<file path="config.mk">
export PLATFORM = ihp-sg13g2
export DESIGN_NAME = pp_accumulator_flat
export DESIGN_NICKNAME = d
export VERILOG_FILES = /design/src/rtl/pp_accumulator_if.sv /design/src/rtl/pp_accumulator.sv /design/src/flat_wrapper.sv
export SDC_FILE = /design/constraint.sdc
export NUM_CORES = 1
export LEC_CHECK = 0
export ABC_AREA = 1
export BUFFER_PORTS_ARGS = -buffer_cell sg13g2_buf_4
export CAP_MARGIN = 20
export CORE_MARGIN = 24
export CORE_UTILIZATION = 35
export CTS_CLUSTER_DIAMETER = 100
export DETAILED_ROUTE_END_ITERATION = 8
export PLACE_DENSITY = 0.59
export SLEW_MARGIN = 20
export SYNTH_ARGS = -nofsm -noshare
export SYNTH_HDL_FRONTEND = slang
export SYNTH_SLANG_ARGS = --single-unit
</file>
<file path="constraint.sdc">
create_clock -name clk -period 2.5 [get_ports clk]
set_clock_uncertainty 0.05 [all_clocks]
set_input_delay 0.125 -clock clk [delete_from_list [all_inputs] [get_ports clk]]
set_output_delay 0.125 -clock clk [all_outputs]
set_load 0.01 [all_outputs]
</file>
<file path="src/rtl/pp_accumulator_if.sv">
`default_nettype none
// ============================================================================
// Module      : pp_accumulator_if
// Description : Handshake bundle for the partial-product accumulator.
// Revision    : 1.0 - initial release
// ============================================================================
interface pp_accumulator_if #(
    parameter int W = 8
);
    logic [W*W-1:0] pp;
    logic           in_valid;
    logic           in_ready;
    logic [2*W-1:0] product;
    logic           out_valid;
    logic           out_ready;
    logic           busy;

    modport master (
        output pp, in_valid, out_ready,
        input  in_ready, product, out_valid, busy
    );

    modport slave (
        input  pp, in_valid, out_ready,
        output in_ready, product, out_valid, busy
    );
endinterface
`default_nettype wire

</file>
<file path="src/rtl/pp_accumulator.sv">
`default_nettype none
// ============================================================================
// Module      : pp_accumulator
// Description : Sums a WxW partial-product matrix one row per cycle into a
//               2W-bit product, with valid/ready handshakes on both sides.
// Revision    : 1.0 - initial release
// ============================================================================
module pp_accumulator #(
    parameter int W = 8
) (
    input  wire logic          clk,
    input  wire logic          rst_n,
    pp_accumulator_if.slave    bus
);

    localparam int JW = (W > 1) ? $clog2(W) : 1;
    localparam logic [JW-1:0] c_J_LAST = JW'(W - 1);

    typedef enum logic [1:0] {
        S_IDLE  = 2'd0,
        S_ACCUM = 2'd1,
        S_DONE  = 2'd2
    } state_t;

    state_t          r_state;
    logic [W*W-1:0]  r_pp;
    logic [2*W-1:0]  r_acc;
    logic [JW-1:0]   r_j;
    logic            r_in_ready;
    logic            r_out_valid;
    logic            r_busy;
    logic [2*W-1:0]  r_product;

    logic [W-1:0]    w_row;
    logic [2*W-1:0]  w_acc_next;

    always_comb begin
        w_row = '0;
        for (int k = 0; k < W; k++) begin
            if (r_j == JW'(k)) begin
                w_row = r_pp[W*k +: W];
            end
        end
    end

    assign w_acc_next = r_acc + ({{W{1'b0}}, w_row} << r_j);

    // Outputs are registered alongside the state so product is forced to
    // zero in every cycle where out_valid is low.
    always_ff @(posedge clk) begin
        if (!rst_n) begin
            r_state     <= S_IDLE;
            r_pp        <= '0;
            r_acc       <= '0;
            r_j         <= '0;
            r_in_ready  <= 1'b1;
            r_out_valid <= 1'b0;
            r_busy      <= 1'b0;
            r_product   <= '0;
        end else begin
            case (r_state)
                S_IDLE: begin
                    if (bus.in_valid) begin
                        r_pp       <= bus.pp;
                        r_acc      <= '0;
                        r_j        <= '0;
                        r_state    <= S_ACCUM;
                        r_in_ready <= 1'b0;
                        r_busy     <= 1'b1;
                    end
                end
                S_ACCUM: begin
                    r_acc <= w_acc_next;
                    if (r_j == c_J_LAST) begin
                        r_j         <= '0;
                        r_state     <= S_DONE;
                        r_out_valid <= 1'b1;
                        r_product   <= w_acc_next;
                    end else begin
                        r_j <= r_j + 1'b1;
                    end
                end
                S_DONE: begin
                    if (bus.out_ready) begin
                        r_state     <= S_IDLE;
                        r_out_valid <= 1'b0;
                        r_product   <= '0;
                        r_in_ready  <= 1'b1;
                        r_busy      <= 1'b0;
                    end
                end
                default: begin
                    r_state     <= S_IDLE;
                    r_in_ready  <= 1'b1;
                    r_out_valid <= 1'b0;
                    r_busy      <= 1'b0;
                    r_product   <= '0;
                end
            endcase
        end
    end

    assign bus.in_ready  = r_in_ready;
    assign bus.out_valid = r_out_valid;
    assign bus.busy      = r_busy;
    assign bus.product   = r_product;

endmodule
`default_nettype wire

</file>
<file path="src/flat_wrapper.sv">
// flat-port wrapper written by rule: the top's interface ports become plain ports
module pp_accumulator_flat 
#(
    parameter int W = 8
)
  (clk, rst_n, bus_pp, bus_in_valid, bus_out_ready, bus_in_ready, bus_product, bus_out_valid, bus_busy);
  pp_accumulator_if #(.W(W)) bus_i ();
  input  wire logic clk;
  input  wire logic rst_n;
  input wire logic [$bits(bus_i.pp)-1:0] bus_pp;
  input wire logic [$bits(bus_i.in_valid)-1:0] bus_in_valid;
  input wire logic [$bits(bus_i.out_ready)-1:0] bus_out_ready;
  output wire logic [$bits(bus_i.in_ready)-1:0] bus_in_ready;
  output wire logic [$bits(bus_i.product)-1:0] bus_product;
  output wire logic [$bits(bus_i.out_valid)-1:0] bus_out_valid;
  output wire logic [$bits(bus_i.busy)-1:0] bus_busy;
  assign bus_i.pp = bus_pp;
  assign bus_i.in_valid = bus_in_valid;
  assign bus_i.out_ready = bus_out_ready;
  assign bus_in_ready = bus_i.in_ready;
  assign bus_product = bus_i.product;
  assign bus_out_valid = bus_i.out_valid;
  assign bus_busy = bus_i.busy;
  pp_accumulator #(.W(W)) u_core (.clk(clk), .rst_n(rst_n), .bus(bus_i));
endmodule
</file>
<file path="ihp-sg13g2_excerpts/config.mk">
# Excerpt of ihp-sg13g2/config.mk
# A value set with ?= is a default, which the design's own settings replace.
export DONT_USE_CELLS += \
sg13g2_lgcp_1 \
sg13g2_sighold \
sg13g2_slgcp_1 \
sg13g2_dfrbp_2
export IO_PLACER_V ?= Metal2
export IO_PLACER_H ?= Metal3
export CORE_MARGIN ?= 17.5
export PLACE_DENSITY ?= 0.65
export MIN_ROUTING_LAYER    ?= Metal2
export MAX_ROUTING_LAYER    ?= Metal5
</file>
<file path="ihp-sg13g2_excerpts/tech.lef">
# Excerpt of ihp-sg13g2/lef/sg13g2_tech.lef
LAYER Metal1
  TYPE ROUTING ;
  DIRECTION HORIZONTAL ;
  PITCH 0.42 ;
  WIDTH 0.16 ;
END Metal1
LAYER Metal2
  TYPE ROUTING ;
  DIRECTION VERTICAL ;
  PITCH 0.48 ;
  WIDTH 0.20 ;
END Metal2
LAYER Metal3
  TYPE ROUTING ;
  DIRECTION HORIZONTAL ;
  PITCH 0.42 ;
  WIDTH 0.20 ;
END Metal3
LAYER Metal4
  TYPE ROUTING ;
  DIRECTION VERTICAL ;
  PITCH 0.48 ;
  WIDTH 0.20 ;
END Metal4
LAYER Metal5
  TYPE ROUTING ;
  DIRECTION HORIZONTAL ;
  PITCH 0.42 ;
  WIDTH 0.20 ;
END Metal5
# Excerpt of ihp-sg13g2/lef/sg13g2_stdcell.lef
SITE CoreSite
  CLASS CORE ;
  SIZE 0.48 BY 3.78 ;
END CoreSite
</file>
<file path="ihp-sg13g2_excerpts/setRC.tcl">
# Excerpt of ihp-sg13g2/setRC.tcl
# Resistance in kohm and capacitance in pF, per um of wire. Final timing uses extracted values instead.
set_layer_rc -layer Metal2 -resistance 2.53519E-03 -capacitance 1.69121E-04
set_layer_rc -layer Metal3 -resistance 1.54329E-03 -capacitance 1.82832E-04
set_layer_rc -layer Metal4 -resistance 6.31424E-04 -capacitance 1.66454E-04
set_layer_rc -layer Metal5 -resistance 6.84051E-04 -capacitance 8.57431E-05
set_wire_rc -signal -resistance 2.07259E-03 -capacitance 1.73072E-04
set_wire_rc -clock -resistance 2.48603E-03 -capacitance 1.44812E-04
</file>
<file path="ihp-sg13g2_excerpts/cells.lib">
/* Excerpt of the cell library that the flow read, with its values unchanged. Cells: for some kinds
   of gate, the type with the most total area after synthesis (run 1). It also covers part of the
   worst setup path after layout (run 1). Delay tables are given for some arcs of that path, cut to
   the rows and columns near its slews and loads. Everything else is left out. */
/* ihp-sg13g2/lib/sg13g2_stdcell_typ_1p20V_25C.lib */
library (sg13g2_stdcell_typ_1p20V_25C) {
  delay_model : table_lookup;
  capacitive_load_unit (1,pf);
  leakage_power_unit : "1pW";
  time_unit : "1ns";
  voltage_unit : "1V";
  nom_temperature : 25;
  nom_voltage : 1.2;
  operating_conditions (sg13g2_stdcell_typ_1p20V_25C) {
    process : 1;
    temperature : 25;
    voltage : 1.2;
  }
  lu_table_template (TIMING_DELAY_7x7ds1) {
    variable_1 : input_net_transition;
    variable_2 : total_output_net_capacitance;
  }
  cell (sg13g2_a21oi_1) {
    area : 9.072;
    cell_leakage_power : 114.477;
    pin (Y) {
      direction : "output";
      function : "!((A1*A2)+B1)";
      max_capacitance : 0.3;
      timing () {
        related_pin : "A1";
        timing_sense : negative_unate;
        timing_type : combinational;
        cell_rise (TIMING_DELAY_7x7ds1) {
          index_1 ("0.0966, 0.174");
          index_2 ("0.001, 0.0234");
          values ( \
            "0.0726478, 0.211162", \
            "0.0867366, 0.238452" \
          );
        }
      }
    }
    pin (A1) {
      direction : "input";
      capacitance : 0.00301392;
      rise_capacitance : 0.00298592;
      fall_capacitance : 0.00304192;
    }
    pin (A2) {
      direction : "input";
      capacitance : 0.00304949;
      rise_capacitance : 0.00309582;
      fall_capacitance : 0.00300316;
    }
    pin (B1) {
      direction : "input";
      capacitance : 0.00287829;
      rise_capacitance : 0.0029488;
      fall_capacitance : 0.00280779;
    }
  }
  cell (sg13g2_buf_1) {
    area : 7.2576;
    pin (X) {
      direction : "output";
      function : "A";
      max_capacitance : 0.3;
      timing () {
        related_pin : "A";
        timing_sense : positive_unate;
        timing_type : combinational;
        cell_fall (TIMING_DELAY_7x7ds1) {
          index_1 ("0.0186, 0.0966");
          index_2 ("0.001, 0.0234");
          values ( \
            "0.0526983, 0.107891", \
            "0.0854813, 0.142136" \
          );
        }
      }
    }
    pin (A) {
      direction : "input";
      capacitance : 0.00226339;
      rise_capacitance : 0.00229273;
      fall_capacitance : 0.00223405;
    }
  }
  cell (sg13g2_dfrbpq_1) {
    area : 48.9888;
    cell_leakage_power : 510.516;
    pin (Q) {
      direction : "output";
      function : "IQ";
      max_capacitance : 0.3;
    }
    pin (CLK) {
      direction : "input";
      capacitance : 0.00276968;
      rise_capacitance : 0.00296935;
      fall_capacitance : 0.00253673;
    }
    pin (D) {
      direction : "input";
      capacitance : 0.00141962;
      rise_capacitance : 0.00140953;
      fall_capacitance : 0.00142972;
    }
    pin (RESET_B) {
      direction : "input";
      capacitance : 0.00508666;
      rise_capacitance : 0.00509659;
      fall_capacitance : 0.00507838;
    }
    ff (IQ,IQN) {
      clear : "RESET_B'";
      clocked_on : "CLK";
      next_state : "D";
    }
  }
  cell (sg13g2_dfrbpq_2) {
    area : 50.8032;
    pin (Q) {
      direction : "output";
      function : "IQ";
      max_capacitance : 0.6;
      timing () {
        related_pin : "CLK";
        timing_sense : non_unate;
        timing_type : rising_edge;
        cell_fall (TIMING_DELAY_7x7ds1) {
          index_1 ("0.0186, 0.0966, 0.174");
          index_2 ("0.001, 0.0468");
          values ( \
            "0.166796, 0.229169", \
            "0.204373, 0.266674", \
            "0.229688, 0.291984" \
          );
        }
      }
    }
    pin (CLK) {
      direction : "input";
      capacitance : 0.00277906;
      rise_capacitance : 0.00297907;
      fall_capacitance : 0.00254571;
    }
    pin (D) {
      direction : "input";
      capacitance : 0.00142328;
      rise_capacitance : 0.00141333;
      fall_capacitance : 0.00143324;
    }
    pin (RESET_B) {
      direction : "input";
      capacitance : 0.00513072;
      rise_capacitance : 0.00514108;
      fall_capacitance : 0.00512209;
    }
    ff (IQ,IQN) {
      clear : "RESET_B'";
      clocked_on : "CLK";
      next_state : "D";
    }
  }
  cell (sg13g2_nand3_1) {
    area : 9.072;
    pin (Y) {
      direction : "output";
      function : "!(A*B*C)";
      max_capacitance : 0.3;
      timing () {
        related_pin : "A";
        timing_sense : negative_unate;
        timing_type : combinational;
        cell_fall (TIMING_DELAY_7x7ds1) {
          index_1 ("0.0186, 0.0966");
          index_2 ("0.001, 0.0234, 0.039");
          values ( \
            "0.0439296, 0.180243, 0.273306", \
            "0.0694206, 0.217081, 0.310674" \
          );
        }
      }
    }
    pin (A) {
      direction : "input";
      capacitance : 0.00287977;
      rise_capacitance : 0.00291574;
      fall_capacitance : 0.0028438;
    }
    pin (B) {
      direction : "input";
      capacitance : 0.00300949;
      rise_capacitance : 0.00311491;
      fall_capacitance : 0.00290407;
    }
    pin (C) {
      direction : "input";
      capacitance : 0.00297917;
      rise_capacitance : 0.00310025;
      fall_capacitance : 0.00285809;
    }
  }
  cell (sg13g2_nor2_2) {
    area : 10.8864;
    pin (Y) {
      direction : "output";
      function : "!(A+B)";
      max_capacitance : 0.3;
      timing () {
        related_pin : "B";
        timing_sense : negative_unate;
        timing_type : combinational;
        cell_fall (TIMING_DELAY_7x7ds1) {
          index_1 ("0.0186, 0.0966");
          index_2 ("0.001, 0.0234");
          values ( \
            "0.0197571, 0.0476104", \
            "0.0386333, 0.0870498" \
          );
        }
      }
    }
    pin (A) {
      direction : "input";
      capacitance : 0.00580332;
      rise_capacitance : 0.0057576;
      fall_capacitance : 0.00584904;
    }
    pin (B) {
      direction : "input";
      capacitance : 0.00560432;
      rise_capacitance : 0.00575112;
      fall_capacitance : 0.00545751;
    }
  }
  cell (sg13g2_o21ai_1) {
    area : 9.072;
    cell_leakage_power : 126.64;
    pin (Y) {
      direction : "output";
      function : "!((A1+A2)*B1)";
      max_capacitance : 0.3;
    }
    pin (A1) {
      direction : "input";
      capacitance : 0.00337155;
      rise_capacitance : 0.00346418;
      fall_capacitance : 0.00327892;
    }
    pin (A2) {
      direction : "input";
      capacitance : 0.0033406;
      rise_capacitance : 0.00352754;
      fall_capacitance : 0.00315366;
    }
    pin (B1) {
      direction : "input";
      capacitance : 0.00320963;
      rise_capacitance : 0.00329962;
      fall_capacitance : 0.00311964;
    }
  }
}
</file>
Word level (Yosys, flattened, before mapping)
Index checks and enable logic that the tools add are counted.

Add/sub/neg operators: 2. $lt $le $gt $ge: 0. Multipliers: 0. Shift operators: 1. Reduce and logical (&&, ||, !) cells: 8. Muxes and demuxes: 28. Bitwise operators: 2. Div/mod/pow operators: 0. Equality and inequality tests: 12.

Operator list (count): 2-to-1 mux 8 bit (8); 2-to-1 mux 16 bit (3); case mux 16 bit (3 select lines) (1); case mux 16 bit (2 select lines) (1); adder 16 bit (1); left shift 8 x 3 -> 16 bit (1); == test 3 bit (second input constant) (4); case mux 1 bit (3 select lines) (3); AND reduction 3 bit (3); == test 3 x 2 -> 1 bit (second input constant) (2); 2-to-1 mux 2 bit (3); 2-to-1 mux 3 bit (2); case mux 2 bit (3 select lines) (1); case mux 3 bit (2 select lines) (1); 2-to-1 mux 1 bit (5); != test 2 bit (second input constant) (2); AND reduction 2 bit (2); adder 3 x 1 -> 3 bit (second input constant) (1); == test 3 x 1 -> 1 bit (second input constant) (1); logical NOT 3 bit (1); == test 2 x 1 -> 1 bit (second input constant) (1); == test 2 bit (second input constant) (1); logical NOT 2 bit (1); != test 2 x 1 -> 1 bit (second input constant) (1); other kinds (2) (3).

Logic and storage cells: 61. ROM bits: 0. Memories: 0. RAM bits: 0. Register bits: 104. Input port bits: 68. Output and inout bits: 19. Bits in latches: 0.

Longest topological paths before layout
Gate-level depths: netlist (run 1).

Depth in word-level cells: 13. Mapped depth: 29. Depth with buffers taken out: 28.

Worst setup path after synthesis (run 1)
No wires, ideal clock.

Path type: register -> register. Start point: register u_core.r_j[1]. End point: register u_core.r_acc[14]. Setup time: 0.126 ns. Path slack: 0.151 ns. Data required time: 2.324 ns. Stages on the path, launching flop included: 28. Buffers on the path: 1. Period minus slack after synthesis: 2.349 ns. Arrival time: 2.173 ns. Cells stage by stage: dfrbpq_1 -> buf_16 -> nand2_2 -> nor2b_2 -> nand2_2 -> nand2_1 -> nor2_1 -> nand3_1 -> nand4_1 -> nor2_1 -> a21oi_2 -> o21ai_1 -> nand2_2 -> nand2_2 -> nand2_2 -> nand2_2 -> nand3_1 -> nand2_2 -> nand3_1 -> nand3_1 -> nand2_2 -> nand2_2 -> nand3_1 -> nand2_2 -> nand2_2 -> nand2_2 -> nand3_1 -> a21oi_1.

Cells in the longest elaborated chain, start to end: 12. Elaborated cells on any way between the ends: 19. Classes of those cells: 1 x add/sub; 7 x eq/ne; 1 x shift; 9 x mux; 1 x reduce/logical.

RTL lines: start, declared (line pp_accumulator.sv:28) `logic [JW-1:0] r_j;`; start signal, assigned (line pp_accumulator.sv:80) `r_j <= r_j + 1'b1;`; logical NOT 3 bit (line pp_accumulator.sv:40) `if (r_j == JW'(k)) begin`; 2-to-1 mux 8 bit (8 in a row) (line pp_accumulator.sv:40); left shift 8 x 3 -> 16 bit (*) (line pp_accumulator.sv:46) `assign w_acc_next = r_acc + ({{W{1'b0}}, w_row} << r_j);`; adder 16 bit (*) (line pp_accumulator.sv:46); case mux 16 bit (2 select lines) (*) (line pp_accumulator.sv:61) `case (r_state)`; end signal, assigned (line pp_accumulator.sv:73) `r_acc <= w_acc_next;`; end, declared (line pp_accumulator.sv:27) `logic [2*W-1:0] r_acc;`.

Every way passes the cells marked *; elsewhere a longest branch is shown, timed or not. A chain may end at the register's enable or synchronous reset.

Final worst setup path (run 1)
Start point: register u_core.r_j[0]. End point: register u_core.r_product[14] (netlist: u_core.bus.product[14]).

Cells in the longest elaborated chain, start to end: 13. Elaborated cells on any way between the ends: 22. Classes of those cells: 1 x add/sub; 8 x eq/ne; 1 x shift; 10 x mux; 2 x reduce/logical.

RTL lines: logical NOT 3 bit (line pp_accumulator.sv:40); 2-to-1 mux 8 bit (8 in a row) (line pp_accumulator.sv:40); left shift 8 x 3 -> 16 bit (line pp_accumulator.sv:46); adder 16 bit (line pp_accumulator.sv:46); 2-to-1 mux 16 bit (line pp_accumulator.sv:74) `if (r_j == c_J_LAST) begin`; case mux 16 bit (3 select lines) (line pp_accumulator.sv:61); end signal, assigned (line pp_accumulator.sv:78) `r_product <= w_acc_next;`; end, declared (line pp_accumulator.sv:32) `logic [2*W-1:0] r_product;`.

Several ways; a longest one is shown, not always the timed one. The select of a mux whose other input is x is not followed.

Use of the excerpt's cells after synthesis (run 1)
Instances and area: dfrbpq_1 (count 104, area of all instances 5094.8 um^2); a21oi_1 (count 123, area of all instances 1115.9 um^2); o21ai_1 (count 99, area of all instances 898.1 um^2); nand3_1 (count 39, area of all instances 353.8 um^2); buf_1 (count 32, area of all instances 232.2 um^2); nor2_2 (count 4, area of all instances 43.5 um^2); other types (30) (count 317, area of all instances 2606.8 um^2); all cells (count 718, area of all instances 10345.3 um^2).

Slew, load and delay along the final worst setup path (run 1)
With extracted wires. A load is pins plus wire; the timer also models wire resistance, so a delay can differ from the table's value at that load.

Path type: register -> register. Clock arrival at the launching flip-flop: 0.3014 ns.

Arc by arc: dfrbpq_2 (timing arc CLK->Q, edges rise->fall, input wire delay 0.0000 ns, input transition 0.0312 ns, fanout 6, load 0.0367 pF, arc delay 0.2211 ns, arrival at the output 0.5225 ns); buf_1 (timing arc A->X, edges fall->fall, input wire delay 0.0005 ns, input transition 0.0689 ns, fanout 1, load 0.0086 pF, arc delay 0.0928 ns, arrival at the output 0.6157 ns); nor3_2 (timing arc C->Y, edges fall->rise, input wire delay 0.0001 ns, input transition 0.0366 ns, fanout 4, load 0.0242 pF, arc delay 0.1569 ns, arrival at the output 0.7728 ns); buf_2 (timing arc A->X, edges rise->rise, input wire delay 0.0005 ns, input transition 0.1804 ns, fanout 2, load 0.0103 pF, arc delay 0.1339 ns, arrival at the output 0.9072 ns); nand2_2 (timing arc A->Y, edges rise->fall, input wire delay 0.0000 ns, input transition 0.0386 ns, fanout 1, load 0.0065 pF, arc delay 0.0458 ns, arrival at the output 0.9530 ns); nand2_2 (timing arc A->Y, edges fall->rise, input wire delay 0.0001 ns, input transition 0.0347 ns, fanout 1, load 0.0072 pF, arc delay 0.0338 ns, arrival at the output 0.9869 ns); nor2_2 (timing arc B->Y, edges rise->fall, input wire delay 0.0001 ns, input transition 0.0337 ns, fanout 2, load 0.0078 pF, arc delay 0.0330 ns, arrival at the output 1.0200 ns); nand3_1 (timing arc B->Y, edges fall->rise, input wire delay 0.0001 ns, input transition 0.0316 ns, fanout 3, load 0.0114 pF, arc delay 0.0648 ns, arrival at the output 1.0849 ns); nand4_1 (timing arc B->Y, edges rise->fall, input wire delay 0.0001 ns, input transition 0.0665 ns, fanout 2, load 0.0119 pF, arc delay 0.1756 ns, arrival at the output 1.2606 ns); nor2_2 (timing arc B->Y, edges fall->rise, input wire delay 0.0001 ns, input transition 0.1678 ns, fanout 2, load 0.0081 pF, arc delay 0.0923 ns, arrival at the output 1.3530 ns); buf_2 (timing arc A->X, edges rise->rise, input wire delay 0.0001 ns, input transition 0.0736 ns, fanout 1, load 0.0102 pF, arc delay 0.0965 ns, arrival at the output 1.4496 ns); a21oi_2 (timing arc B1->Y, edges rise->fall, input wire delay 0.0002 ns, input transition 0.0337 ns, fanout 2, load 0.0074 pF, arc delay 0.0320 ns, arrival at the output 1.4818 ns); (+5 left out); nand3_1 (timing arc A->Y, edges rise->fall, input wire delay 0.0001 ns, input transition 0.0372 ns, fanout 2, load 0.0089 pF, arc delay 0.0992 ns, arrival at the output 1.9605 ns); nand2_2 (timing arc A->Y, edges fall->rise, input wire delay 0.0001 ns, input transition 0.0981 ns, fanout 2, load 0.0071 pF, arc delay 0.0512 ns, arrival at the output 2.0118 ns); nand3_1 (timing arc A->Y, edges rise->fall, input wire delay 0.0001 ns, input transition 0.0393 ns, fanout 2, load 0.0080 pF, arc delay 0.0941 ns, arrival at the output 2.1059 ns); nand3_1 (timing arc A->Y, edges fall->rise, input wire delay 0.0001 ns, input transition 0.0901 ns, fanout 3, load 0.0138 pF, arc delay 0.0938 ns, arrival at the output 2.1998 ns); nand2_2 (timing arc A->Y, edges rise->fall, input wire delay 0.0002 ns, input transition 0.0838 ns, fanout 2, load 0.0105 pF, arc delay 0.0696 ns, arrival at the output 2.2696 ns); nand2_2 (timing arc A->Y, edges fall->rise, input wire delay 0.0001 ns, input transition 0.0523 ns, fanout 2, load 0.0118 pF, arc delay 0.0464 ns, arrival at the output 2.3161 ns); nand3_1 (timing arc A->Y, edges rise->fall, input wire delay 0.0002 ns, input transition 0.0449 ns, fanout 2, load 0.0086 pF, arc delay 0.1000 ns, arrival at the output 2.4163 ns); nand2_2 (timing arc A->Y, edges fall->rise, input wire delay 0.0001 ns, input transition 0.0954 ns, fanout 2, load 0.0106 pF, arc delay 0.0576 ns, arrival at the output 2.4740 ns); nand2_2 (timing arc A->Y, edges rise->fall, input wire delay 0.0001 ns, input transition 0.0446 ns, fanout 1, load 0.0074 pF, arc delay 0.0496 ns, arrival at the output 2.5238 ns); nand2_2 (timing arc A->Y, edges fall->rise, input wire delay 0.0001 ns, input transition 0.0566 ns, fanout 1, load 0.0033 pF, arc delay 0.0334 ns, arrival at the output 2.5573 ns); nand3_1 (timing arc A->Y, edges rise->fall, input wire delay 0.0000 ns, input transition 0.0246 ns, fanout 2, load 0.0080 pF, arc delay 0.0890 ns, arrival at the output 2.6463 ns); a21oi_1 (timing arc A1->Y, edges fall->rise, input wire delay 0.0001 ns, input transition 0.0989 ns, fanout 1, load 0.0034 pF, arc delay 0.0882 ns, arrival at the output 2.7346 ns).

Arrival time: 2.7347 ns. Data required time: 2.6240 ns. Path slack: -0.1107 ns.

==> reports/summary.txt, run 1 <==
status = finished, violations left
failing checks = max-fanout violations, negative setup slack
Register-to-Register Path Depth = 28
setup TNS = -0.613 ns
PortBufs = 86
dpl cell area = 12,900 um2
DRT Pass-1 Iters = 4
post-synth top area cell = dfrbpq_1
FP Rows = 44
root buf cell = buf_8
H-tree depth = 4
largest cells by area after synthesis = dfrbpq_1 49%, a21oi_1 11%, o21ai_1 8.7%, nand2_1 6.0%, inv_1 5.5%
Congestion Overflow GR = 0
share of cells above drive strength 1 = 0.172
DR WL/cell = 21.4 um
Final Hold Fails = 0
CTS buffer count = 17
antenna-violating nets left = 0
vias in the first global route = 6,272
post-synth cell types = 36
die area = 48,400 um2
static leakage = 922 nW
max_cap viols = 0
Vias/cell = 5.09
drc violations = 0
drt total wl = 24,700 um
min cycle time layout = 2.61 ns
CP dominant cell by count = nand2_2
Hold Path Origin = rst_n
Avg Cell Area, Syn = 14.4 um2
starting density of the core = 0.362
final worst-path cycle share = 1.04
RD Place Congestion = 0.505
Yosys reg bits = 104
Max Transition Viols Final = 0
critical path endpoint category = flip-flop
r2r endpoint = u_core.bus.product[14]
Commonest cells post-synth = 123 x a21oi_1, 104 x dfrbpq_1, 104 x inv_1
startpoint type of the worst setup path = flip-flop
crit path max fanout = 6
Yosys top cell area share = 0.492
largest net degree at the start of global routing = 17
Synth Instances = 718
post-detail-place hpwl = 18,500 um
RSZ-0062 raised after global routing = yes
nets = 1,215
Relative slew margins = 0.852
1st-iter DRT viols = 242
Clock Tree Buf Depth = 2
final setup violating endpoints = 7
top-count cell post-synth = a21oi_1
Antenna Cells = 0
Worst EP arrival = 2.73 ns
Clock transition at path regs = 0.03 ns
CTS tree = done
global-route wire length before repair = 39,600 um
crit-path max cell delay = 0.22 ns
die span in x = 220 um
Reg2Reg Setup Slack = -0.11 ns
Fillers = 1,633
Slowest-stage cell, CP = dfrbpq_2
max-fanout violation count = 1
fin area = 15,500 um2
n_taps = 0
WP data required = 2.62 ns
commonest register cell after synthesis = dfrbpq_1
IO Pins = 87
Top Family by Delay on Critical Path = simple AND/OR/NAND/NOR gates
Worst Hold Depth = 3
clock sink count = 104
Hold EP = u_core.r_state[1]
area of the mapped netlist = 10,300 um2
Worst Hold Class = input port to flip-flop
Buf+Inv Stages, Crit Path = 3
sequential area share after synthesis = 0.492
core area = 28,600 um2
total track usage = 0.0718
Power Density = 288 nW/um2
Overall Power = 4.46 mW
Max VDD drop = 10.7 mV
measured slew at the worst slew-check pin = 0.371 ns
Synth warnings = 1
Max Fclk = 0.383 GHz
R2R Path Start = u_core.r_j[0]
initial antenna violation count = 0
die height = 220 um
worst-skew pair later-pin latency = 0.30 ns
CP Class = flip-flop to flip-flop
worst setup margin = -0.111 ns
Synth-to-Final Area Change = 49.8%
routed via count = 5,870
sequential cells by signal (all words and copies together), names as in the netlist:
| register | count |
|---|---|
| u_core.bus.busy | 1 |
| u_core.bus.in_ready | 1 |
| u_core.bus.out_valid | 1 |
| u_core.bus.product | 16 |
| u_core.r_acc | 16 |
| u_core.r_j | 3 |
| u_core.r_pp | 64 |
| u_core.r_state | 2 |
placed cells by master (no fill, tap or decap), types with 3 or more instances in the layout:
master / synthesis / layout
buf_1: 32 / 167
a21oi_1: 123 / 118
inv_1: 104 / 111
tiehi: 1 / 104
dfrbpq_1: 104 / 101
o21ai_1: 99 / 99
buf_4: 0 / 87
dlygate4sd3_1: 0 / 69
nand2_1: 86 / 68
nand3_1: 39 / 39
nand2_2: 17 / 35
nor2_1: 36 / 27
buf_2: 1 / 17
buf_16: 3 / 16
nor2_2: 4 / 13
a22oi_1: 12 / 12
nand2b_1: 10 / 10
a21oi_2: 1 / 6
nor3_2: 5 / 5
nand3b_1: 5 / 5
buf_8: 1 / 5
xnor2_1: 4 / 4
nand4_1: 3 / 3
and2_1: 4 / 3
nor3_1: 3 / 3
dfrbpq_2: 0 / 3
kinds of logic (layout without fill, tap and decap cells):
family / Yosys count / in the layout / synth area share
and+or+nand+nor: 222 / 222 / 0.185
DFF: 104 / 104 / 0.492
other: 1 / 104 / 0.000702
muxes: 1 / 1 / 0.00175
xor gates and xnor gates: 5 / 5 / 0.00702
buffers and inverters: 146 / 478 / 0.0994
AOI/OAI and AO/OA: 239 / 239 / 0.214
layout make-up:
type	instances	area (um2)	area share
timing repair buffer	344	3850	0.248
multi-input combinational	467	4370	0.282
sequential	104	5100	0.329
inverter	109	633	0.0409
tie	104	755	0.0487
clock inverter	8	43.5	0.00281
clock buffer	17	749	0.0484
where the power goes:
| part | internal, mW | switching (mW) | total, mW |
|---|---|---|---|
| clock | 0.968 | 0.494 | 1.46 |
| sequential | 2.39 | 0.0460 | 2.44 |
| combinational | 0.283 | 0.277 | 0.561 |
| total | 3.64 | 0.818 | 4.46 |
timing repair:
item,in CTS,in global routing
hold endpoints to repair,64,1
resized for setup,20,39
pin swaps,19,36
setup buffers,73,17
endpoints found under the setup margin,10,24
hold buffers,68,1
stage by stage:
step	hold WS, ns	cells	utilization	setup slack (ns)
2_1_floorplan	0.174	821	-	0.151
5_1_grt	0.0578	1153	0.542	-0.355
3_5_place_dp	0.240	1000	0.452	-0.138
6_report	0.0834	1153	0.542	-0.111
4_1_cts	0.00348	1166	0.541	-0.0182
3_3_place_gp	0.236	1000	0.452	-0.0718
how the worst max path moves through the flow:
stage                        from                endpoint  depth (start not counted)
floorplan           u_core.r_j[1]        u_core.r_acc[14]                         27
global placement    u_core.r_j[1]  u_core.bus.product[15]                         27
detailed placement  u_core.r_j[1]  u_core.bus.product[14]                         28
CTS                 u_core.r_j[1]  u_core.bus.product[14]                         27
global route        u_core.r_j[0]  u_core.bus.product[14]                         28
finish              u_core.r_j[0]  u_core.bus.product[14]                         28
routing by layer:
layer   up-vias  track usage  wire, um  share of wire
Metal1     3215            -         -              -
Metal4        0            0       660          0.027
Metal2     2557        0.176     13000           0.53
Metal5        -            0         0              0
Metal3       98        0.117     11000           0.45
worst register-to-register path: cells and delay by family, from the launching register on:
family          cells  stage delay (ns)
flops               1             0.22
compound gates      3             0.27
simple gates       22             1.62
buf+inv             3             0.32
No activity file was read; power rests on OpenSTA's default activity.
==> inputs of run 2 (changes only) <==
--- a/config.mk
+++ b/config.mk
@@ -13,6 +13,7 @@
 export CTS_CLUSTER_DIAMETER = 100
 export DETAILED_ROUTE_END_ITERATION = 8
 export PLACE_DENSITY = 0.59
+export SETUP_SLACK_MARGIN = 0.4
 export SLEW_MARGIN = 20
 export SYNTH_ARGS = -nofsm -noshare
 export SYNTH_HDL_FRONTEND = slang
==> constraint.sdc (replaced) <==
create_clock -name clk -period 2.3 [get_ports clk]
set_clock_uncertainty 0.05 [all_clocks]
set_input_delay 0.115 -clock clk [delete_from_list [all_inputs] [get_ports clk]]
set_output_delay 0.115 -clock clk [all_outputs]
set_load 0.01 [all_outputs]
==> run 2 against run 1 <==
Critical path type unchanged. Setup slack worse by 0.31 ns. Die area unchanged. Highest routed layer is now Metal5. Total power rose by 10%. Count of clock-buffer cells in the layout grew 7. Worst hold slack better by 0.063 ns. Final cell count rose by 4.3%. Global-route usage rose by 0.092 points. The run still ends with max-fanout violations, negative setup slack unresolved.
==> reports/summary.txt, run 2 (synthesis results as in run 1) <==
dpl cell area = 13,100 um2 (+1.7%)
Clock Tree Buf Depth = 2 (unchanged)
largest net degree at the start of global routing = 17 (unchanged)
DR WL/cell = 21.2 um (-1.3%)
Worst Hold Class = input port to flip-flop
worst-skew pair later-pin latency = 0.30 ns (about the same)
crit path max fanout = 5 (-1)
status = finished, violations left
Antenna Cells = 0 (unchanged)
post-detail-place hpwl = 18,800 um (+1.6%)
failing checks = max-fanout violations, negative setup slack
H-tree depth = 4 (unchanged)
drt total wl = 25,500 um (+3.0%)
setup TNS = -6.04 ns (-5.43 ns)
startpoint type of the worst setup path = flip-flop
Placed Cells = 1,029 (+2.9%)
initial antenna violation count = 0 (unchanged)
final worst-path cycle share = 1.18 (+0.139)
Power Density = 311 nW/um2 (+7.9%)
root buf cell = buf_8
Buf+Inv Stages, Crit Path = 19 (+16)
starting density of the core = 0.362 (unchanged)
die area = 48,400 um2 (unchanged)
core area = 28,600 um2 (unchanged)
global-route wire length before repair = 40,000 um (+1.1%)
Top Family by Delay on Critical Path = buffers and inverters
CP dominant cell by count = buf_1
max_cap viols = 0 (unchanged)
vias in the first global route = 6,319 (+0.75%)
FP Rows = 44 (unchanged)
RD Place Congestion = 0.508 (+0.57%)
Max Transition Viols Final = 0 (unchanged)
share of cells above drive strength 1 = 0.172 (+0.000344)
CTS tree = done
Relative slew margins = 0.851 (about the same)
sequential share of power = 0.539 (-0.008)
Slowest-stage cell, CP = dfrbpq_2
switching share of power = 0.185 (+0.00183)
measured slew at the worst slew-check pin = 0.373 ns (+0.00165 ns)
Vias/cell = 4.99 (-2.0%)
Finished Layout Cells = 1,203 (+4.3%)
P_sw = 911 uW (+11%)
nets = 1,258 (+3.5%)
n_taps = 0 (unchanged)
Min Hold Slack = 0.146 ns (+0.0630 ns)
Cell Int Power = 4.01 mW (+10%)
Max VDD drop = 9.51 mV (-11%)
leading cell type in the layout, fill and taps excluded = buf_1
commonest non-fill, non-tap cells in the layout = 208 x buf_1, 114 x a21oi_1, 110 x inv_1, 104 x tiehi, 101 x dfrbpq_1
static leakage = 898 nW (-2.6%)
max reg flops = 64 (unchanged)
die span in x = 220 um (unchanged)
min cycle time layout = 2.72 ns (+0.112 ns)
Congestion Overflow GR = 0 (unchanged)
fin area = 15,800 um2 (+2.2%)
Max Fclk = 0.367 GHz (-4.1%)
PortBufs = 86 (unchanged)
crit-path max cell delay = 0.26 ns (+0.04 ns)
final setup violating endpoints = 22 (+15)
max-fanout violation count = 1 (unchanged)
die height = 220 um (unchanged)
RSZ-0062 raised after global routing = yes
clock sink count = 104 (unchanged)
drc violations = 0 (unchanged)
Fillers = 1,658 (+1.5%)
Clock power frac = 0.331 (+0.003)
Most flops, register = u_core.r_pp
CTS buffer count = 17 (unchanged)
Worst EP arrival = 2.84 ns (+0.11 ns)
1st-iter DRT viols = 298 (+23%)
Synth-to-Final Area Change = 53.2%
IO Pins = 87 (unchanged)
Clock transition at path regs = 0.03 ns (about the same)
routed via count = 6,004 (+2.3%)
total track usage = 0.0727 (+0.000923)
Final Hold Fails = 0 (unchanged)
critical path endpoint category = flip-flop
DRT Pass-1 Iters = 4 (unchanged)
WP data required = 2.42 ns (-0.20 ns)
CP Class = flip-flop to flip-flop
antenna-violating nets left = 0 (unchanged)
Comb pwr share = 0.130 (+0.004)
worst setup margin = -0.422 ns (-0.312 ns)
[run 2: changes by cell type in the layout (fill, tap and decap cells not counted), sizes merged]
cell	change
buf	+53
dlygate4sd3	-3
[run 2: metrics by stage]
step,setup slack (ns),power (mW),util
6_report,-0.422,4.92,0.554
4_1_cts,-0.255,4.94,0.546
3_3_place_gp,-0.243,3.16,0.460
3_5_place_dp,-0.308,3.16,0.460
5_1_grt,-0.622,5.12,0.554
2_1_floorplan,-0.0371,2.93,-
[run 2: power by group through the flow]
stage / Sequential, mW / Combinational (mW) / Clock [mW]
finish: 2.65 / 0.641 / 1.63
global route: 2.66 / 0.716 / 1.74
detailed placement: 2.67 / 0.488 / 0
CTS: 2.65 / 0.605 / 1.68
floorplan: 2.66 / 0.276 / 0
global placement: 2.67 / 0.485 / 0
[run 2: per-layer routing]
metal   up-vias  track usage  wire, um
Metal1     3311            -         -
Metal2     2574        0.185     13700
Metal3      117        0.112     10700
Metal4        2      0.00210       953
Metal5        -            0         8
[run 2: what timing repair did]
action / CTS / global route
gates cloned: 0 / 0
setup buffers: 62 / 14
resized for setup: 20 / 34
pin swaps: 21 / 27
endpoints found under the hold margin: 66 / 0
hold buffers: 66 / 0
endpoints found under the setup margin: 24 / 30
[run 2: worst register-to-register path: cells and delay by family, from the launching register on]
family          cells  stage delay (ns)
compound gates      4             0.33
buf+inv            19             1.43
flops               1             0.26
simple gates        7             0.51
[run 2: worst paths after layout]
kind | from | to | slack [ns] | cells after the start
max | u_core.r_j[1] | u_core.r_acc[2] | -0.42 | 30
min | bus_in_valid | u_core.r_j[0] | 0.15 | 4
max reg2reg | u_core.r_j[1] | u_core.r_acc[2] | -0.42 | 30
min reg2reg | u_core.bus.busy | u_core.bus.busy | 0.25 | 2
[run 2: cell type report]
type,count,area [um2],share of cell area
Timing Repair Buffer,387,4160,0.263
Inverter,109,631,0.0398
Clock inverter,8,43.5,0.00275
Tie cell,104,755,0.0476
Sequential cell,104,5100,0.322
Multi-Input combinational cell,467,4350,0.275
Clock buffer,24,800,0.0505
==> inputs of run 3 (changes only) <==
--- a/config.mk
+++ b/config.mk
@@ -5,14 +5,14 @@
 export SDC_FILE = /design/constraint.sdc
 export NUM_CORES = 1
 export LEC_CHECK = 0
-export ABC_AREA = 1
+export ABC_CLOCK_PERIOD_IN_PS = 2300
 export BUFFER_PORTS_ARGS = -buffer_cell sg13g2_buf_4
 export CAP_MARGIN = 20
 export CORE_MARGIN = 24
 export CORE_UTILIZATION = 35
 export CTS_CLUSTER_DIAMETER = 100
 export DETAILED_ROUTE_END_ITERATION = 8
-export PLACE_DENSITY = 0.59
+export PLACE_DENSITY = 0.58
 export SETUP_SLACK_MARGIN = 0.4
 export SLEW_MARGIN = 20
 export SYNTH_ARGS = -nofsm -noshare
==> run 3 against run 2 <==
The run still ends with max-fanout violations, negative setup slack unresolved. Largest cell class is now multi-input gates. Critical path depth down 2. Non-clock buffer count grew 31. First-iteration DRC count increased by 2.0%. Worst hold slack worse by 0.090 ns. Final area increased by 6.6%. Area after synthesis increased by 11%. Total power fell by 4.6%. Routed wire length increased by 13%. Combinational power shrank 19%. Sequential share of layout area shrank 2.0 points. Critical endpoint is now u_core.r_acc[9]. Highest routed layer unchanged. Largest power group unchanged.
==> reports/summary.txt, run 3 <==
starting density of the core = 0.357 (-0.00463)
final setup violating endpoints = 16 (-27%)
IO Pins = 87 (unchanged)
crit-path max cell delay = 0.22 ns (-0.04 ns)
final core utilization = 0.525 (-0.0291)
Yosys reg bits = 104 (unchanged)
Most flops, register = u_core.r_pp
Fillers = 1,845 (+11%)
global-route wire length before repair = 44,600 um (+11%)
Reg2Reg Setup Slack = -0.49 ns (-0.07 ns)
worst setup margin = -0.488 ns (-0.0657 ns)
area of the mapped netlist = 11,500 um2 (+11%)
largest cells by area after synthesis = dfrbpq_1 44%, a21oi_1 8.7%, o21ai_1 7.6%, nand2_1 6.8%, nor2_1 3.6%
nets = 1,290 (+2.5%)
CP dominant cell by count = buf_1
FP Rows = 47 (+6.8%)
routed via count = 6,657 (+11%)
WL Metal2 = 15,000 um (+9.2%)
drt total wl = 28,900 um (+13%)
Synth Instances = 756 (+5.3%)
Vias/cell = 5.42 (+8.6%)
Metal3 WL = 12,600 um (+18%)
DRT Pass-1 Iters = 4 (unchanged)
die span in x = 229 um (+4.2%)
core area = 32,100 um2 (+12%)
Buf+Inv Stages, Crit Path = 18 (-1)
Clock transition at path regs = 0.03 ns (about the same)
drc violations = 0 (unchanged)
CTS buffer count = 17 (unchanged)
Relative slew margins = 0.798 (-0.0531)
max_cap viols = 0 (unchanged)
static leakage = 1070 nW (+19%)
initial antenna violation count = 0 (unchanged)
clock sink count = 104 (unchanged)
status = finished, violations left
min cycle time layout = 2.79 ns (+0.0657 ns)
crit path max fanout = 6 (+1)
Congestion Overflow GR = 0 (unchanged)
Max VDD drop = 7.58 mV (-20%)
die height = 229 um (+4.2%)
failing checks = max-fanout violations, negative setup slack
DR WL/cell = 23.5 um (+11%)
Synth warnings = 1 (unchanged)
Top Family by Delay on Critical Path = buffers and inverters
final worst-path cycle share = 1.21 (+0.0286)
CP Class = flip-flop to flip-flop
H-tree depth = 4 (unchanged)
total track usage = 0.0742 (+0.00148)
n_taps = 0 (unchanged)
sequential area share after synthesis = 0.443 (-0.0490)
Yosys top cell area share = 0.443 (-0.0490)
Slowest-stage cell, CP = dfrbpq_2
post-synth cell types = 40 (+11%)
largest net degree at the start of global routing = 17 (unchanged)
WP data required = 2.44 ns (+0.02 ns)
root buf cell = buf_8
Synth-to-Final Area Change = 47.0%
antenna-violating nets left = 0 (unchanged)
Antenna Cells = 0 (unchanged)
RD Place Congestion = 0.495 (-2.6%)
max-fanout violation count = 1 (unchanged)
Min Hold Slack = 0.0567 ns (-0.0898 ns)
leading cell type in the layout, fill and taps excluded = buf_1
Max Fclk = 0.359 GHz (-2.4%)
PortBufs = 86 (unchanged)
RSZ-0062 raised after global routing = yes
Max Transition Viols Final = 0 (unchanged)
Worst Hold Class = input port to flip-flop
startpoint type of the worst setup path = flip-flop
Power Density = 278 nW/um2 (-11%)
Worst EP arrival = 2.93 ns (+0.09 ns)
share of cells above drive strength 1 = 0.162 (-0.0100)
worst-skew pair later-pin latency = 0.31 ns (about the same)
1st-iter DRT viols = 304 (+2.0%)
die area = 52,500 um2 (+8.6%)
commonest non-fill, non-tap cells in the layout = 219 x buf_1, 104 x tiehi, 102 x a21oi_1, 101 x nand2_1, 101 x dfrbpq_1
top-count cell post-synth = a21oi_1
Avg Cell Area, Syn = 15.2 um2 (+5.5%)
measured slew at the worst slew-check pin = 0.506 ns (+0.133 ns)
CTS tree = done
critical path endpoint category = flip-flop
max reg flops = 64 (unchanged)
Metal4 WL post-DR = 1230 um (+29%)
post-synth top area cell = dfrbpq_1
Final Hold Fails = 0 (unchanged)
commonest register cell after synthesis = dfrbpq_1
Commonest cells post-synth = 110 x a21oi_1, 107 x nand2_1, 104 x dfrbpq_1
Clock Tree Buf Depth = 2 (unchanged)
post-detail-place hpwl = 21,400 um (+14%)
vias in the first global route = 6,854 (+8.5%)
run 3: timing repair:
action | CTS | global route
pin swaps | 17 | 28
hold buffers | 66 | 0
endpoints found under the setup margin | 21 | 23
gates resized for setup | 21 | 46
endpoints found under the hold margin | 68 | 0
setup buffers | 69 | 26
run 3: report_power, final:
group / switching [mW] / total [mW] / internal (mW)
logic: 0.242 / 0.519 / 0.276
registers: 0.0398 / 2.58 / 2.54
clock network: 0.541 / 1.60 / 1.05
run 3: layer usage:
metal,vias up,part of all wire,global-route usage
Metal4,2,0.043,0.00403
Metal5,-,0.000069,0
Metal2,2944,0.52,0.178
Metal1,3534,-,-
Metal3,177,0.44,0.121
run 3: cell type report:
cell class              instances  area (um2)  share of cell area
multi-input cells             567        5700               0.338
flip-flops and latches        104        5100               0.302
clock inverters                 8        43.5             0.00258
clock buffers                  17         749              0.0444
repair buffers                418        4480               0.265
inverters                      10        56.2             0.00333
tie cells                     104         755              0.0447
run 3: cell families (layout without fill, tap and decap cells):
logic type / count (synthesis) / in the layout / share of synthesized area
multiplexers: 20 / 20 / 0.0456
flip-flops: 104 / 104 / 0.443
XOR/XNOR: 23 / 23 / 0.0291
other: 1 / 104 / 0.000632
AO/OA/AOI/OAI: 234 / 234 / 0.193
AND/OR/NAND/NOR: 290 / 290 / 0.214
buffers and inverters: 84 / 453 / 0.0744
run 3: worst register-to-register path, delay by kind of cell (launching register included):
family | cells | stage delay [ns]
buffers and inverters | 18 | 1.34
xor gates and xnor gates | 2 | 0.27
AOI/OAI and AO/OA | 5 | 0.52
and+or+nand+nor | 2 | 0.12
DFF | 1 | 0.22
muxes | 1 | 0.17
run 3: through the flow:
stage | cell area [um2] | cells | TNS (ns) | setup slack (ns) | power [mW]
floorplan | 12300 | 859 | -0.595 | -0.143 | 2.83
global placement | 14100 | 1042 | -1.76 | -0.216 | 3.00
detailed placement | 14100 | 1042 | -2.48 | -0.285 | 3.00
CTS | 16500 | 1202 | -2.56 | -0.235 | 4.71
global route | 16900 | 1228 | -8.15 | -0.646 | 4.86
finish | 16900 | 1228 | -5.61 | -0.488 | 4.69
run 3: path summary, 6_finish.rpt:
path                                             start                      to  cells after the start
worst max-delay path                     u_core.r_j[0]         u_core.r_acc[9]                     28
worst min-delay path                     bus_out_ready       u_core.r_state[1]                      4
worst max register to register           u_core.r_j[0]         u_core.r_acc[9]                     28
worst min register to register  u_core.bus.product[12]  u_core.bus.product[12]                      2
